===== src/rtl/span_pkg.sv =====
// Shared types and defaults for the SPAN margin sequencer slice.
package span_pkg;

  localparam int unsigned DATA_W_DEF = 16;

  // Sequencer states: one GO/WAIT pair per engine, then SUM and a terminal DONE/ERROR.
  typedef enum logic [3:0] {
    ST_IDLE,
    ST_SCAN_GO,
    ST_SCAN_WAIT,
    ST_SPR_GO,
    ST_SPR_WAIT,
    ST_CRS_GO,
    ST_CRS_WAIT,
    ST_SUM,
    ST_DONE,
    ST_ERROR
  } seq_state_t;

  // Stage codes reported on err_stage.
  typedef enum logic [1:0] {
    STG_NONE   = 2'd0,
    STG_SCAN   = 2'd1,
    STG_SPREAD = 2'd2,
    STG_CROSS  = 2'd3
  } stage_t;

endpackage


===== src/rtl/span_stage_timer.sv =====
// Per-stage wait timer: cleared on each engine start, counts wait cycles,
// flags expire when the count reaches TIMEOUT_CYC-1.
module span_stage_timer #(
  parameter int unsigned TIMEOUT_CYC = 1023,
  localparam int unsigned CNT_W = $clog2(TIMEOUT_CYC + 1)
) (
  input  logic clk,
  input  logic reset,
  input  logic clear,
  input  logic enable,
  output logic expire
);

  localparam logic [CNT_W-1:0] LIMIT = CNT_W'(TIMEOUT_CYC - 1);

  logic [CNT_W-1:0] count;

  // Counter: clear wins over enable; holds once at the limit.
  always_ff @(posedge clk or posedge reset) begin
    if (reset) begin
      count <= '0;
    end else if (clear) begin
      count <= '0;
    end else if (enable && !expire) begin
      count <= count + 1'b1;
    end
  end

  // Expiry decode.
  always_comb begin
    expire = (count == LIMIT);
  end

endmodule


===== src/rtl/span_margin_sequencer.sv =====
// Sequences scanning-risk, intermonth-spread and cross-commodity engines,
// then forms the saturated initial margin.
module span_margin_sequencer
  import span_pkg::*;
#(
  parameter int unsigned DATA_W      = DATA_W_DEF,
  parameter int unsigned TIMEOUT_CYC = 1023
) (
  input  logic              clk,
  input  logic              reset,
  input  logic              cmd_start,
  input  logic              cmd_abort,
  output logic              scan_start,
  input  logic              scan_done,
  input  logic [DATA_W-1:0] scan_risk,
  output logic              spread_start,
  input  logic              spread_done,
  input  logic [DATA_W-1:0] tsc,
  output logic              cross_start,
  input  logic              cross_done,
  input  logic [DATA_W-1:0] cross_charge,
  output logic              busy,
  output logic [DATA_W-1:0] margin,
  output logic              margin_valid,
  output logic              err,
  output logic [1:0]        err_stage
);

  seq_state_t        state, state_nx;
  stage_t            err_stage_r;
  logic [DATA_W-1:0] scan_r, tsc_r, cross_r;
  logic [DATA_W+1:0] sum_full;
  logic [DATA_W-1:0] sum_sat;
  logic              in_go, in_wait, cur_done, tmr_expire;
  logic              abort_hit, accept;
  stage_t            cur_stage;

  span_stage_timer #(
    .TIMEOUT_CYC(TIMEOUT_CYC)
  ) u_timer (
    .clk    (clk),
    .reset  (reset),
    .clear  (in_go),
    .enable (in_wait && !cur_done),
    .expire (tmr_expire)
  );

  // Decode the engine currently being waited on.
  always_comb begin
    in_go     = 1'b0;
    in_wait   = 1'b0;
    cur_done  = 1'b0;
    cur_stage = STG_NONE;
    case (state)
      ST_SCAN_GO, ST_SPR_GO, ST_CRS_GO: in_go = 1'b1;
      ST_SCAN_WAIT: begin
        in_wait   = 1'b1;
        cur_done  = scan_done;
        cur_stage = STG_SCAN;
      end
      ST_SPR_WAIT: begin
        in_wait   = 1'b1;
        cur_done  = spread_done;
        cur_stage = STG_SPREAD;
      end
      ST_CRS_WAIT: begin
        in_wait   = 1'b1;
        cur_done  = cross_done;
        cur_stage = STG_CROSS;
      end
      default: ;
    endcase
    abort_hit = cmd_abort && (state != ST_IDLE);
    accept    = !abort_hit && cmd_start &&
                (state == ST_IDLE || state == ST_DONE || state == ST_ERROR);
  end

  // State register.
  always_ff @(posedge clk or posedge reset) begin
    if (reset) begin
      state <= ST_IDLE;
    end else begin
      state <= state_nx;
    end
  end

  // Next-state logic; abort overrides both start and done.
  always_comb begin
    state_nx = state;
    if (abort_hit) begin
      state_nx = ST_IDLE;
    end else begin
      case (state)
        ST_IDLE, ST_DONE, ST_ERROR: if (cmd_start) state_nx = ST_SCAN_GO;
        ST_SCAN_GO:   state_nx = ST_SCAN_WAIT;
        ST_SCAN_WAIT: if (scan_done)   state_nx = ST_SPR_GO;
                      else if (tmr_expire) state_nx = ST_ERROR;
        ST_SPR_GO:    state_nx = ST_SPR_WAIT;
        ST_SPR_WAIT:  if (spread_done) state_nx = ST_CRS_GO;
                      else if (tmr_expire) state_nx = ST_ERROR;
        ST_CRS_GO:    state_nx = ST_CRS_WAIT;
        ST_CRS_WAIT:  if (cross_done)  state_nx = ST_SUM;
                      else if (tmr_expire) state_nx = ST_ERROR;
        ST_SUM:       state_nx = ST_DONE;
        default:      state_nx = ST_IDLE;
      endcase
    end
  end

  // State-decoded outputs; starts are one cycle wide because each GO lasts one cycle.
  always_comb begin
    scan_start   = (state == ST_SCAN_GO);
    spread_start = (state == ST_SPR_GO);
    cross_start  = (state == ST_CRS_GO);
    busy         = (state != ST_IDLE) && (state != ST_DONE) && (state != ST_ERROR);
    margin_valid = (state == ST_DONE);
    err          = (state == ST_ERROR);
    err_stage    = err_stage_r;
  end

  // Saturating three-way sum with two guard bits.
  always_comb begin
    sum_full = {2'b00, scan_r} + {2'b00, tsc_r} + {2'b00, cross_r};
    sum_sat  = (|sum_full[DATA_W+1:DATA_W]) ? '1 : sum_full[DATA_W-1:0];
  end

  // Operand latches, error stage and margin result.
  always_ff @(posedge clk or posedge reset) begin
    if (reset) begin
      scan_r      <= '0;
      tsc_r       <= '0;
      cross_r     <= '0;
      margin      <= '0;
      err_stage_r <= STG_NONE;
    end else if (abort_hit) begin
      err_stage_r <= STG_NONE;
    end else if (accept) begin
      scan_r      <= '0;
      tsc_r       <= '0;
      cross_r     <= '0;
      err_stage_r <= STG_NONE;
    end else if (in_wait && cur_done) begin
      case (state)
        ST_SCAN_WAIT: scan_r  <= scan_risk;
        ST_SPR_WAIT:  tsc_r   <= tsc;
        ST_CRS_WAIT:  cross_r <= cross_charge;
        default: ;
      endcase
    end else if (in_wait && tmr_expire) begin
      err_stage_r <= cur_stage;
    end else if (state == ST_SUM) begin
      margin <= sum_sat;
    end
  end

endmodule


===== config.mk =====
export PLATFORM = asap7
export DESIGN_NAME = span_margin_sequencer
export DESIGN_NICKNAME = d
export VERILOG_FILES = /design/src/rtl/span_pkg.sv /design/src/rtl/span_stage_timer.sv /design/src/rtl/span_margin_sequencer.sv
export SDC_FILE = /design/constraint.sdc
export NUM_CORES = 1
export LEC_CHECK = 0
export ABC_CLOCK_PERIOD_IN_PS = 650
export BUFFER_PORTS_ARGS = -buffer_cell BUFx4_ASAP7_75t_R
export CORE_MARGIN = 1
export CORE_UTILIZATION = 55
export CORNER = TC
export CTS_CLUSTER_SIZE = 16
export DETAILED_ROUTE_END_ITERATION = 8
export GPL_TIMING_DRIVEN = 1
export HOLD_SLACK_MARGIN = 12.0
export PLACE_DENSITY = 0.78
export SLEW_MARGIN = 20
export SYNTH_ARGS = -nofsm -noshare
export SYNTH_HDL_FRONTEND = slang
export SYNTH_SLANG_ARGS = --single-unit

===== constraint.sdc =====
# times in ps, capacitances in fF
create_clock -name clk -period 650 [get_ports clk]
set_input_delay 0 -clock clk [delete_from_list [all_inputs] [get_ports clk]]
set_output_delay 0 -clock clk [all_outputs]
set_load 1 [all_outputs]

-- Yosys cells after proc, flatten, opt, wreduce, memory -nomap -nowiden
Index checks and enable logic that the tools add are counted.
- register bits: 80
- bits of input ports: 55
- word-level logic and storage cells: 86
- add/sub/neg operators: 3
- equality and inequality tests: 14
- multiplexer cells: 27
- bitwise operators: 4
- reduce and logical (&&, ||, !) cells: 31
- operators with widths (cell ; number):
    16-bit 2-to-1 mux ; 10
    4-bit one-hot mux with 8 select lines ; 1
    4-bit 2-to-1 mux ; 6
    10-bit 2-to-1 mux ; 2
    17-bit by 16-bit adder with 18-bit output ; 1
    16-bit by 16-bit adder with 17-bit output ; 1
    4-bit by 3-bit equality test with 1-bit output, second input constant ; 4
    10-bit by 1-bit adder with 10-bit output, second input constant ; 1
    10-bit equality test, second input constant ; 1
    2-bit nonzero test ; 5
    1-bit logical AND ; 9
    3-bit AND reduction ; 3
    3-bit OR reduction ; 3
    4-bit by 2-bit equality test with 1-bit output, second input constant ; 2
    4-bit equality test, second input constant ; 2
    2-bit 2-to-1 mux ; 4
    4-bit != test, second input constant ; 2
    3-bit != test, second input constant ; 2
    2-bit one-hot mux with 3 select lines ; 1
    5-bit AND reduction ; 1
    4-bit by 1-bit equality test with 1-bit output, second input constant ; 1
    4-bit zero test ; 1
    1-bit NOT ; 4
    4-bit nonzero test ; 1
    other kinds (7) ; 11

-- Longest topological paths before layout
Gate-level depths: netlist (run 1).
- depth after elaboration: 8
- depth in mapped cells: 11
- gate-level depth less buffers: 11

-- By module
A second synthesis (run 1) with hierarchy kept.
- cells, all modules: 520
- area total of the unflattened synthesis: 73.075 µm²
- by module, submodules not included (module ; instances ; cells an instance ; area each (µm²) ; seq. area each (µm²)):
    span_margin_sequencer ; 1 ; 465 ; 65.100 ; 26.536
    span_stage_timer ; 1 ; 55 ; 7.975 ; 3.791

-- Least setup slack after synthesis (run 1)
OpenSTA, ideal clock, no wires.
- kind: register -> register
- from: register tsc_r[4]
- to: register margin[0]
- setup time: 27.7 ps
- arrival time: 407.7 ps
- data required time: 622.3 ps
- path slack: 214.5 ps
- stages on the path, launching flop included: 11
- buffers on the path: 1
- cell sequence: DFFASRHQNx1 -> INVx1 -> FAx1 -> AND2x2 -> MAJx2 -> INVx1 -> AND3x2 -> AO21x1 -> AOI21x1 -> BUFx6f -> AOI22x1
- word-level cells in the longest chain between the ends: 4
- ends and longest elaborated chain (item ; line ; source):
    start: declaration ; span_margin_sequencer.sv:31 ; logic [DATA_W-1:0] scan_r, tsc_r, cross_r;
    start signal: assignment ; span_margin_sequencer.sv:145 ; ST_SPR_WAIT: tsc_r <= tsc;
    16-bit by 16-bit adder with 17-bit output ; span_margin_sequencer.sv:123 ; sum_full = {2'b00, scan_r} + {2'b00, tsc_r} + {2'b00, cross_r};
    17-bit by 16-bit adder with 18-bit output ; span_margin_sequencer.sv:123 ;
    2-bit OR reduction ; span_margin_sequencer.sv:124 ; sum_sat = (|sum_full[DATA_W+1:DATA_W]) ? '1 : sum_full[DATA_W-1:0];
    16-bit 2-to-1 mux ; span_margin_sequencer.sv:124 ;
    end signal: assignment ; span_margin_sequencer.sv:152 ; margin <= sum_sat;
    end: declaration ; span_margin_sequencer.sv:23 ; output logic [DATA_W-1:0] margin,
Every way passes these cells.
A chain may end at the register's enable or synchronous reset.

-- Worst setup path after layout (run 1)
- from: register state[2]
- to: register cross_r[4]
- word-level cells in the longest chain between the ends: 7
- elaborated cells on any way between the ends: 22
- those cells by class: eq/ne: 5; mux: 3; bitwise: 1; reduce/logical: 13
- ends and longest elaborated chain (item ; line ; source):
    start: declaration ; span_margin_sequencer.sv:29 ; seq_state_t state, state_nx;
    start signal: assignment ; span_margin_sequencer.sv:83 ; state <= state_nx;
    parallel branches: the longest is 7 deep, another holds 4-bit by 3-bit equality test with 1-bit output ; - ;
    end signal: assignment ; span_margin_sequencer.sv:146 ; ST_CRS_WAIT: cross_r <= cross_charge;
    end: declaration ; span_margin_sequencer.sv:31 ;
Several ways; the timed one is not identified.

==> results list, run 1 <==
* Post-route DRC: 0
- By area the synthesized netlist is led by DFFASRHQNx1_ASAP7_75t_R 40%, OAI21x1_ASAP7_75t_R 7.7%, OA21x2_ASAP7_75t_R 6.0%.
* Sequential area share after synthesis: 39.9%
- The min-delay analysis places its worst path in the category in2async.
* Tmin final: 494 ps
- Htree depth: 3
- Internal power of the cells: 396 uW
* Number of setup violations in the final report: 0
* Static power due to leakage: 0.0934 uW
- Counting flops with an async set or reset pin after synthesis yields a share of 100%.
* Worst relative slew slack: 38.1%
* Commonest cells after routing, fill and taps aside: 197 x BUFx2_ASAP7_75t_R, 87 x BUFx4_ASAP7_75t_R, 85 x INVx1_ASAP7_75t_R
- The synthesized netlist contains 42 unique library cells.
- Wire length after detailed routing: 1730 microns
- Detailed routing inserted a total of 6276 vias.
- Adder-cell area share of the yosys netlist: 6.64%
- Required time at the endpoint of the critical path: 699 ps
- For the pin with the worst max-slew slack, the measured transition is 198 ps.
- # fillers: 566
* Most common flop cell mapped by yosys: DFFASRHQNx1_ASAP7_75t_R
- Die width: 13.8 microns
* Total clock sinks: 80
- Total power for the finished layout comes to 679 uW.
- Summed over all layers, the global routing overflow is 0.
- Power share of the sequential group: 29.6%
- The initial utilization of the core area, before any placement, comes to 55.9%.
* Area share of the largest cell type after synthesis: 39.9%
- For this run, the number of Yosys warnings is 1.
* Terminus of the critical flop-to-flop path: cross_r[4]
- The die covers 189 sq um.
- The number of gates resized after CTS was 0.
- HPWL Detailed: 1070 microns
* Clk Latency, worst-skew pair: 67 ps
- Part of the cycle the worst path needs: 76.0%
* Number of diodes: 0
- The cell area that synthesis handed to floorplanning was 76.0 sq um.
- Maximum resistive drop on vdd: 2550 uV
* Unrepaired setup endpoints after global routing: false
- The flow ran to the end, and the final reports show no timing, DRC or antenna violations.
- Flip-flop and latch count after synthesis: 80
- The congestion estimate from routability-driven global placement came to 0.563.
- After routing, the total negative slack on setup checks comes to 0 ps.
- Of all nets on the critical path, the largest fanout is 19.
* Fraction of final layout cells sized beyond drive strength 1: 49.5%
- The number of global-route vias before repair came to 5706.
- First-pass detailed-route iteration total: 4
- Commonest non-fill, non-tap cell in the layout: BUFx2_ASAP7_75t_R
- During I/O placement, the number of pins put on the boundary was 79.
- For this design the total switching power over the nets is 283 uW.
* Fin nets: 950
- After floorplanning, the core was divided into 43 placement rows.
- GRT Total Usage: 10.5%
* Clock tree skew after final layout: 5.05 ps
- DFFASRHQNx1_ASAP7_75t_R takes more of the synthesized area than any other cell.
- Count of input and output buffers: 78
- Share of power burned in the clock network: 14.2%
* Cell area power density: 6470 mW/mm^2
- Area Overhead vs Synth: 38.1%
- Maximum number of pins on one net before global-route repair: 81
* Fraction of power consumed by combinational cells: 56.2%
- Routed wire length per instance: 1.79 microns
- Launch point of the worst reg-to-reg path: state[2]
- Slew Viols, Final: 0
* Average cell area after synthesis: 0.143 sq um
- Arrival time worst endpoint: 543 ps
- After clock tree synthesis, the clock-pin slew on the worst setup and hold paths is 28 ps.
- After synthesis, the largest family of logic cells by area is compound AO/OA/AOI/OAI gates.
- Post-synthesis cell count: 531
* CTS Buf Count: 9
- The first global-routing pass estimated 2630 microns of wire.
* Final number of hold-violating endpoints: 0
- The worst setup path is captured at a flip-flop.
- Height of the chip: 13.8 microns
* Via-per-instance ratio: 6.48
- Cell area after layout: 105 sq um
- Once placement finished, the instance area stood at 88.1 sq um.
* Detail Route Antenna Nets: 0
- Worst setup path category: reg2reg
- Critical Path Source Type: flip-flop
- Summing the areas of all xor and xnor instances in the mapped netlist gives 6.56% of the synthesized area.
- Of the total power, the share spent switching nets is 41.7%.
- Reg-to-reg slack, setup: 156 ps
- Complex-gate fraction of the synthesized area: 24.0%
- TritonCTS clock tree: built
- The root buffer cell chosen for the clock tree is BUFx4_ASAP7_75t_R.
* Simple-gate portion of the synthesized area: 14.5%
- Max-capacitance violation count: 0
- The worst register-to-register path has a depth of 8.
- The core region is 136 sq um.
- The number of setup buffers added after CTS is 0.
* Max Freq: 2.03 GHz
- Clock Tree Buf Depth: 2
- The first routing iteration left 112 violations.
[metal layers]
| layer | vias to the layer above | global-route usage, % | wire, microns |
|---|---|---|---|
| M7 | - | 0 | 0 |
| M6 | 0 | 0 | 0 |
| M5 | 0 | 4.19 | 80 |
| M4 | 79 | 2.49 | 181 |
| M3 | 438 | 21.9 | 908 |
| M2 | 3401 | 22.7 | 559 |
| M1 | 2358 | - | - |
[cell type report]
type | instances | area, sq um | area share (%)
multi-input combinational | 336 | 39.3 | 37.4
tap | 86 | 2.51 | 2.39
inverter | 88 | 3.89 | 3.71
sequential | 80 | 30.3 | 28.9
clock inverter | 6 | 0.816 | 0.778
tie | 80 | 3.50 | 3.33
timing repair buffer | 283 | 23.5 | 22.4
clock buffer | 10 | 1.12 | 1.07
[power by group through the flow]
stage	sequential (uW)	combinational (uW)	clock, uW
floorplan	194	292	0
global placement	203	335	0
detailed placement	204	339	0
CTS	200	372	96.3
global route	204	399	101
finish	201	382	96.1
[synthesized netlist by cell type, drive strengths merged (8+ instances only)]
library cell and number:
OR2 13, XOR2 16, NAND2 24, OA211 11, XNOR2 15, AOI22 17, INV 88, DFFASRHQN 80
FA 17, OAI21 50, AND3 21, OR3 10, BUF 26, MAJ 12, OA21 45, AND2 16
AO21 18, AND4 8, NOR2 12
[worst max-delay path by stage]
stage,start,end,slack (ps),cells past startpoint
5_1_grt,state[2],cross_r[4],149,8
2_1_floorplan,tsc_r[4],margin[0],215,10
3_5_place_dp,scan_r[5],margin[2],173,8
3_3_place_gp,scan_r[5],margin[1],184,8
4_1_cts,scan_r[5],margin[2],168,8
6_report,state[2],cross_r[4],156,8
[sequential cells by signal, indices dropped and copies added (netlist names)]
register,cells
cross_r,16
err_stage,2
margin,16
scan_r,16
state,4
tsc_r,16
u_timer.count,10
[repair_timing]
action | CTS | global route
hold buffers | 155 | 42
setup endpoints to repair | 0 | 0
hold endpoints to repair | 78 | 69
[logic make-up after synthesis]
kind of cell / Yosys count
other: 1
and+or+nand+nor: 117
adders and majority gates: 29
buffers and inverters: 114
DFF: 80
AOI/OAI and AO/OA: 159
xor gates and xnor gates: 31
[metrics by stage]
| stage | hold WS, ps | instances | util (%) | setup slack, ps |
|---|---|---|---|---|
| 2_1_floorplan | 10.7 | 610 | - | 215 |
| 3_3_place_gp | 34.7 | 754 | 64.7 | 184 |
| 3_5_place_dp | 34.8 | 754 | 64.7 | 173 |
| 4_1_cts | 8.54 | 925 | 74.5 | 168 |
| 5_1_grt | 16.8 | 969 | 77.1 | 149 |
| 6_report | 20.4 | 969 | 77.1 | 156 |
[worst max-delay path, cell delays in order (launching register included)]
cell                     delay, ps
DFFASRHQNx1_ASAP7_75t_R        102
INVx1_ASAP7_75t_R               44
AND5x1_ASAP7_75t_R              56
AOI21x1_ASAP7_75t_R             25
OR4x1_ASAP7_75t_R              109
BUFx3_ASAP7_75t_R               65
OAI21x1_ASAP7_75t_R             16
OA21x2_ASAP7_75t_R              28
BUFx2_ASAP7_75t_R               18
(Power assumes the default switching activity.)
==> run 2: changes to the inputs <==
- ABC_AREA: default -> 1
- ABC_CLOCK_PERIOD_IN_PS: 650 -> 420
- CORE_UTILIZATION: 55 -> 53
- clock period: 650 -> 420 ps (I/O delays scaled with it)
==> run 2 against run 1 <==
Effect of this change: synthesized cell count is 7.2% higher; combinational power is 150% higher; routed wire length is 15% higher; flip-flop and latch count did not move; clock-buffer cell count rose by 1; die area rose by 5.6%; final cell count grew 7.5%; utilization shrank 1.1 points; hold slack worse by 0.14 ps; cell area increased by 4.1%; register-to-register slack lost 150 ps; largest power group unchanged.
==> results list, run 2 <==
- Cell type of the slowest stage on the worst timing path: FAx1_ASAP7_75t_R (was OR4x1_ASAP7_75t_R)
- The delay contributed by the slowest stage of the critical path came to 98 ps (was 109 ps).
- Maximum resistive drop on vdd: 3890 uV (was 2550 uV)
- The number of global-route vias before repair was 6227 (was 5706).
- Slew at the pin closest to its max-slew limit: 125 ps (was 198 ps)
* First-pass GRT wire length: 2920 microns (was 2630 microns)
- Post-synthesis cell count: 569 (was 531)
- HPWL Detailed: 1210 microns (was 1070 microns)
- Sequential area share after synthesis: 38.8% (was 39.9%)
* Wire length after detailed routing: 2000 microns (was 1730 microns)
* Final global-route overflow total: 0 (unchanged)
* Initial standard-cell utilization of the core: 54.3% (was 55.9%)
* Global Route M4 Usage: 3.28% (was 2.49%)
- The critical path capture point type is a flip-flop (unchanged).
- Required time at the endpoint of the critical path: 468 ps (was 699 ps)
- Crit path cell chain: INVx1 > FAx1 > XOR2x2 > AND2x2 > NAND2x1 > NOR2x1 > OAI21x1 > OAI21x1 > BUFx3 > NOR2x1 > AOI21x1 (was INVx1 > AND5x1 > AOI21x1 > OR4x1 > BUFx3 > OAI21x1 > OA21x2 > BUFx2).
* Area Overhead vs Synth: 39.9% (was 38.1%)
- The distinct cell type count after synthesis was 33 (was 42).
- The final worst-path cycle share was 98.0% (was 76.0%).
- Count of input and output buffers: 78 (unchanged)
- Commonest non-fill, non-tap cell in the layout: BUFx2_ASAP7_75t_R (unchanged)
- Placed cell area: 91.6 sq um (was 88.1 sq um)
* Leading cell type by number of instances after synthesis: INVx1_ASAP7_75t_R (unchanged)
* Fin nets: 1021 (was 950)
* Tmin final: 411 ps (was 494 ps)
- Height of the chip: 14.1 microns (was 13.8 microns)
* Top area cells in the synthesized netlist: DFFASRHQNx1_ASAP7_75t_R 39%, NAND2x1_ASAP7_75t_R 7.6%, NOR2x1_ASAP7_75t_R 7.2% (was DFFASRHQNx1_ASAP7_75t_R 40%, OAI21x1_ASAP7_75t_R 7.7%, OA21x2_ASAP7_75t_R 6.0%)
- The critical path startpoint category was a flip-flop (unchanged).
* Detail Route Antenna Nets: 0 (unchanged)
* Most common flop cell mapped by yosys: DFFASRHQNx1_ASAP7_75t_R (unchanged)
* Number of warnings printed during yosys synthesis: 1 (unchanged)
* CTS Buf Count: 9 (unchanged)
- Worst relative slew slack: 60.9% (was 38.1%)
- The leakage power came to 0.0891 uW (was 0.0934 uW).
- The number of top-level pins is 79 (unchanged).
- The root cell of the clock tree is BUFx4_ASAP7_75t_R (unchanged).
* # resized after CTS: 0 (unchanged)
- The cell area after layout was 109 sq um (was 105 sq um).
- The mean instance size in the synthesized netlist was 0.137 sq um (was 0.143 sq um).
* Post-route DRC: 0 (unchanged)
- Pwr Total: 1460 uW (was 679 uW)
- The iteration count of the initial detailed-routing pass came to 4 (unchanged).
* Via-per-instance ratio: 6.45 (was 6.48)
- Maximum number of pins on one net before global-route repair: 47 (was 81)
* Post-Syn Area: 78.1 sq um (was 76.0 sq um)
- The clock slew seen by the registers of the worst setup and hold paths is 29 ps (was 28 ps).
* Total clock sinks: 80 (unchanged)
- Clock Tree Buf Depth: 2 (unchanged)
- Routed wire length per instance: 1.91 microns (was 1.79 microns)
- Most numerous cell types in the synthesized netlist: 98 x INVx1_ASAP7_75t_R, 80 x DFFASRHQNx1_ASAP7_75t_R, 68 x NAND2x1_ASAP7_75t_R, 64 x NOR2x1_ASAP7_75t_R, 46 x OAI21x1_ASAP7_75t_R (was 86 x INVx1_ASAP7_75t_R, 80 x DFFASRHQNx1_ASAP7_75t_R, 50 x OAI21x1_ASAP7_75t_R, 45 x OA21x2_ASAP7_75t_R, 22 x NAND2x1_ASAP7_75t_R).
- The highest clock rate came to 2.43 GHz (was 2.03 GHz).
- The starting DRC count in detailed routing is 192 (was 112).
- Clk Latency, worst-skew pair: 68 ps (was 67 ps)
- Type of the tightest min-delay check: in2reg (was in2async)
* Placeable core area: 144 sq um (was 136 sq um)
- Highest-utilization routing layer at the global route stage: M3 (was M2)
* Flip-flop and latch count after synthesis: 80 (unchanged)
- The TritonCTS clock tree was built (unchanged).
- Total Die Area: 200 sq um (was 189 sq um)
- Die width: 14.1 microns (was 13.8 microns)
* Area share of the largest cell type after synthesis: 38.8% (was 39.9%)
* Maximum fanout along the worst path: 5 (was 19)
- Htree depth: 3 (unchanged)
* Slew Viols, Final: 0 (unchanged)
- The number of failing hold endpoints at the final stage is 0 (unchanged).
* Cell area power density: 13400 mW/mm^2 (was 6470 mW/mm^2)
- The maximum clock skew at final layout is 5.86 ps (was 5.05 ps).
- Weighted congestion reported at the end of routability-driven placement: 0.542 (was 0.563)
- The number of rows created at floorplan was 44 (was 43).
- Arrival time worst endpoint: 460 ps (was 543 ps)
* Worst Setup Slack post-DPL: 8.90 ps (was 173 ps)
- The biggest area consumer among synthesized cells was DFFASRHQNx1_ASAP7_75t_R (unchanged).
- Worst setup margin: 8.55 ps (was 156 ps)
* Fraction of registers with async set or reset after synthesis: 100% (unchanged)
- Worst setup path category: reg2reg (unchanged)
- Result of the run: finished, final reports clean (unchanged).
- The number of maximum-capacitance violations came to 0 (unchanged).
* Fraction of final layout cells sized beyond drive strength 1: 41.0% (was 49.5%)
- The total of endpoints with negative setup slack in the final report came to 0 (unchanged).
* GRT M3 Usage: 25.9% (was 21.9%)
- Via count: 6719 (was 6276)
* M2 routing resource usage after global routing: 23.3% (was 22.7%)
- Number of diodes: 0 (unchanged)
- The total routing usage reported by global routing is 11.5% (was 10.5%).
- Commonest cells after routing, fill and taps aside: 210 x BUFx2_ASAP7_75t_R, 97 x INVx1_ASAP7_75t_R, 87 x BUFx4_ASAP7_75t_R (was 197 x BUFx2_ASAP7_75t_R, 87 x BUFx4_ASAP7_75t_R, 85 x INVx1_ASAP7_75t_R).
-- run 2: layout make-up --
class | count | area, sq um
Clock buffer | 11 | 1.30
Clock inverter | 5 | 0.467
Fill cell | 572 | 34.5
Inverter | 101 | 4.49
Multi-Input combinational cell | 373 | 41.8
Sequential cell | 80 | 30.3
Tap cell | 88 | 2.57
Tie cell | 80 | 3.50
Timing Repair Buffer | 304 | 24.8
-- run 2: stage by stage --
stage	hold WS, ps	instances	utilization (%)	setup TNS, ps
after floorplan	6.86	648	-	0
after global placement	33.2	810	63.8	0
after detailed placement	33.2	810	63.8	0
after CTS	-27.3	993	73.5	0
after global routing	17.3	1042	76.0	-0.559
final	20.2	1042	76.0	0
-- run 2: report_power, final --
| part | leakage [uW] | internal (uW) | switching (uW) |
|---|---|---|---|
| clock | 0.00218 | 62.9 | 88.5 |
| combinational | 0.0746 | 443 | 505 |
| sequential | 0.0124 | 306 | 55.5 |
-- run 2: timing repair --
action / 4_1_cts / 5_1_grt
endpoints found under the setup margin: 0 / 16
setup buffers: 0 / 6
hold buffers: 167 / 43
endpoints found under the hold margin: 89 / 35
-- run 2: critical path: cells and delay by family (launching register included) --
kind                       cells  cell delay, ps
AOI/OAI and AO/OA              3              58
DFF                            1              68
xor gates and xnor gates       1              54
buffers and inverters          2              48
adders and majority gates      1              98
and+or+nand+nor                4              65
-- run 2: final timing paths --
check	depth (start not counted)	slack [ps]	end	from
worst min-delay path	6	20	tsc_r[5]	tsc[5]
max in group asynchronous	7	280	margin[14]	reset
worst min register to register	1	56	u_timer.count[7]	u_timer.count[7]
min in group asynchronous	6	30	state[1]	reset
worst max register to register	11	9	margin[13]	scan_r[5]
worst max-delay path	11	9	margin[13]	scan_r[5]
-- run 2: cells by family (layout without fill, tap and decap cells) --
| group | after synthesis | in the layout | synth area share (%) |
|---|---|---|---|
| and+or+nand+nor | 181 | 181 | 21.5 |
| AOI/OAI and AO/OA | 140 | 140 | 20.5 |
| buffers and inverters | 115 | 421 | 7.55 |
| DFF | 80 | 80 | 38.8 |
| xor gates and xnor gates | 35 | 35 | 7.19 |
| adders and majority gates | 17 | 17 | 4.45 |
| other | 1 | 80 | 0.0560 |
-- run 2: per-layer routing --
metal,routed length (microns),part of all wire (%)
M7,0,0
M6,0,0
M5,90,4.5
M4,225,11
M3,1080,54
M2,594,30
==> run 3: changes to the inputs <==
- CORE_MARGIN: 1 -> 1.5
- PLACE_DENSITY: 0.78 -> default
- PLACE_DENSITY_LB_ADDON: default -> 0.2
==> run 3 against run 2 <==
Effect of this change: critical endpoint is now margin[15]; via count shrank 4.7%; clock skew shrank 1.3 ps; sequential share of layout area is essentially flat; routed wire length shrank 6.2%; fmax grew 0.97%; critical path depth is the same.
==> results list, run 3 (same netlist as run 2, synthesis figures left out) <==
* Slew at the pin closest to its max-slew limit: 112 ps (was 125 ps)
* Initial standard-cell utilization of the core: 54.3% (unchanged)
- The total number of clock tree sinks came to 80 (unchanged).
* Max-capacitance violation count: 0 (unchanged)
* Slew Viols, Final: 0 (unchanged)
* Biggest cell delay along the critical path: 100 ps (was 98 ps)
- The TritonCTS clock tree is built (unchanged).
- The maximum clock insertion buffer count was 2 (unchanged).
- The leakage power is 0.0898 uW (was 0.0891 uW).
* Commonest non-fill, non-tap cell in the layout: BUFx2_ASAP7_75t_R (unchanged)
* Crit path cell chain: INVx1 > FAx1 > BUFx3 > XOR2x2 > NAND2x1 > NOR2x1 > AND2x2 > OAI21x1 > AOI21x1 > NOR2x1 > AOI21x1 (was INVx1 > FAx1 > XOR2x2 > AND2x2 > NAND2x1 > NOR2x1 > OAI21x1 > OAI21x1 > BUFx3 > NOR2x1 > AOI21x1)
- The clock slew seen by the registers of the worst setup and hold paths came to 24 ps (was 29 ps).
- The cell area after placement was 91.7 sq um (was 91.6 sq um).
- Startpoint of the tightest hold check path: tsc[15] (was tsc[5])
* Fraction of final layout cells sized beyond drive strength 1: 40.3% (was 41.0%)
- The post-layout minimum cycle time came to 407 ps (was 411 ps).
* Clock tree skew after final layout: 4.55 ps (was 5.86 ps)
* # resized after CTS: 0 (unchanged)
- Worst setup path category: reg2reg (unchanged)
- The root cell of the clock tree is BUFx4_ASAP7_75t_R (unchanged).
- Count of input and output buffers: 78 (unchanged)
- The critical-path cell with the highest stage delay was FAx1_ASAP7_75t_R (unchanged).
- Weighted congestion reported at the end of routability-driven placement: 0.554 (was 0.542)
* Reg-to-reg slack, setup: 13 ps (was 9 ps)
- Net switching power: 630 uW (was 649 uW)
* Result of the run: finished, final reports clean (unchanged)
- The M2 wire length came to 584 microns (was 594 microns).
- Share of power burned in the clock network: 11.6% (was 10.4%)
- The path category of the worst min-delay check is in2reg (unchanged).
* Final global-route overflow total: 0 (unchanged)
- Worst Setup Slack post-DPL: 6.03 ps (was 8.90 ps)
* Final number of hold-violating endpoints: 0 (unchanged)
- The synthesis-to-finish area growth was 39.9% (about the same).
- Max Freq: 2.45 GHz (was 2.43 GHz)
- Std cell rows: 44 (unchanged)
- The detailed-routed wire length on M4 came to 188 microns (was 225 microns).
- Maximum number of pins on one net before global-route repair: 81 (was 47)
- HPWL Detailed: 1210 microns (about the same)
- First-pass GRT wire length: 2820 microns (was 2920 microns)
- The data arrival time of the worst path is 455 ps (was 460 ps).
* Wire length after detailed routing: 1870 microns (was 2000 microns)
- The mean routed wirelength per cell was 1.82 microns (was 1.91 microns).
* Share of total power consumed by net switching: 43.1% (was 44.4%)
- Power share of the sequential group: 24.7% (about the same)
* Part of the cycle the worst path needs: 97.0% (was 98.0%)
- The internal power contribution was 832 uW (was 812 uW).
- The gate family responsible for the most delay along the worst path was adder cells (unchanged).
* Worst hold slack: 15.1 ps (was 20.2 ps)
- The portion of total power attributed to combinational logic came to 63.6% (was 64.9%).
- The final antenna-violating net count is 0 (unchanged).
- The number of inserted filler cells in the final layout was 655 (was 572).
- The number of global-route vias before repair was 6014 (was 6227).
- First element of the critical path: scan_r[10] (was scan_r[5])
- The highest net fanout along the worst path is 4 (was 5).
- The H-tree depth is 3 (unchanged).
- The M3 wire length is 1010 microns (was 1080 microns).
- The number of clock buffers inserted by TritonCTS came to 9 (unchanged).
- The critical path startpoint category was a flip-flop (unchanged).
- The worst max-slew margin expressed relative to the limit was 65.1% (was 60.9%).
- The source-to-sink clock delay at the later pin of the worst-skew pair was 66 ps (was 68 ps).
- First-pass detailed-route iteration total: 4 (unchanged)
- Final TNS setup: 0 ps (unchanged)
- The number of nets in the layout is 1010 (was 1021).
- Total Die Area: 229 sq um (was 200 sq um)
- The diode insertion count for antenna repair came to 0 (unchanged).
- Maximum resistive drop on vdd: 4170 uV (was 3890 uV)
- Required time at the endpoint of the critical path: 468 ps (about the same)
- The remaining routing DRC violations was 0 (unchanged).
- Height of the chip: 15.1 microns (was 14.1 microns)
- Worst setup margin: 12.5 ps (was 8.55 ps)
- Cell area power density: 13400 mW/mm^2 (about the same)
* Critical Path End Type: flip-flop (unchanged)
* Cell area after layout: 109 sq um (about the same)
* GRT Total Usage: 9.49% (was 11.5%)
- Total buffers and inverters traversed by the critical path: 2 (unchanged)
- Via-per-instance ratio: 6.21 (was 6.45)
- The reg-to-reg critical path startpoint is scan_r[10] (was scan_r[5]).
- Die width: 15.1 microns (was 14.1 microns)
- The core area is 144 sq um (unchanged).
- The detailed-route via count came to 6401 (was 6719).
- The total of endpoints with negative setup slack in the final report was 0 (unchanged).
* DRC violation total after the first TritonRoute iteration: 102 (was 192)
- I/O Pins: 79 (unchanged)
- Commonest cells after routing, fill and taps aside: 197 x BUFx2_ASAP7_75t_R, 97 x INVx1_ASAP7_75t_R, 87 x BUFx4_ASAP7_75t_R (was 210 x BUFx2_ASAP7_75t_R, 97 x INVx1_ASAP7_75t_R, 87 x BUFx4_ASAP7_75t_R).
-- run 3: timing repair --
action / CTS / global route
endpoints found under the hold margin: 71 / 70
endpoints found under the setup margin: 0 / 12
hold buffers: 168 / 29
setup buffers: 0 / 4
-- run 3: worst paths after layout --
kind	to	cells after the start
setup / recovery	margin[15]	11
hold / removal	tsc_r[15]	5
setup reg to reg	margin[15]	11
hold reg to reg	u_timer.count[7]	1
max in group asynchronous	margin[14]	8
min in group asynchronous	state[1]	7
-- run 3: power groups by stage --
| stage | Sequential [uW] | Clock, uW | Combinational, uW |
|---|---|---|---|
| after CTS | 360 | 169 | 900 |
| after detailed placement | 366 | 0 | 830 |
| after global routing | 365 | 178 | 970 |
| after global placement | 364 | 0 | 820 |
| final | 361 | 170 | 930 |
| after floorplan | 357 | 0 | 689 |
-- run 3: layout make-up --
type | count | area (sq um) | share of cell area (%)
Multi-Input combinational cell | 373 | 41.8 | 38.3
Clock buffer | 14 | 1.91 | 1.75
Tap cell | 88 | 2.57 | 2.35
Timing Repair Buffer | 293 | 24.4 | 22.4
Sequential cell | 80 | 30.3 | 27.8
Tie cell | 80 | 3.50 | 3.20
Clock inverter | 2 | 0.175 | 0.160
Inverter | 101 | 4.49 | 4.11
-- run 3: per-layer routing --
layer	GRT usage, %	vias up	part of all wire (%)
M2	19.5	3434	31
M3	20.6	456	54
M1	-	2437	-
M5	3.43	2	4.9
M7	0	-	0
M6	0	0	0
M4	2.50	72	10
-- run 3: worst min-delay path: stages --
cell	delay (ps)
BUFx2_ASAP7_75t_R	15
BUFx4_ASAP7_75t_R	24
BUFx2_ASAP7_75t_R	18
AO32x1_ASAP7_75t_R	21
BUFx2_ASAP7_75t_R	18
-- run 3: metrics by stage --
| stage | utilization, % | power [uW] | cells |
|---|---|---|---|
| CTS | 73.8 | 1430 | 996 |
| global placement | 63.8 | 1180 | 812 |
| finish | 76.0 | 1460 | 1031 |
| global route | 76.0 | 1510 | 1031 |
| detailed placement | 63.8 | 1200 | 812 |
| floorplan | - | 1050 | 648 |
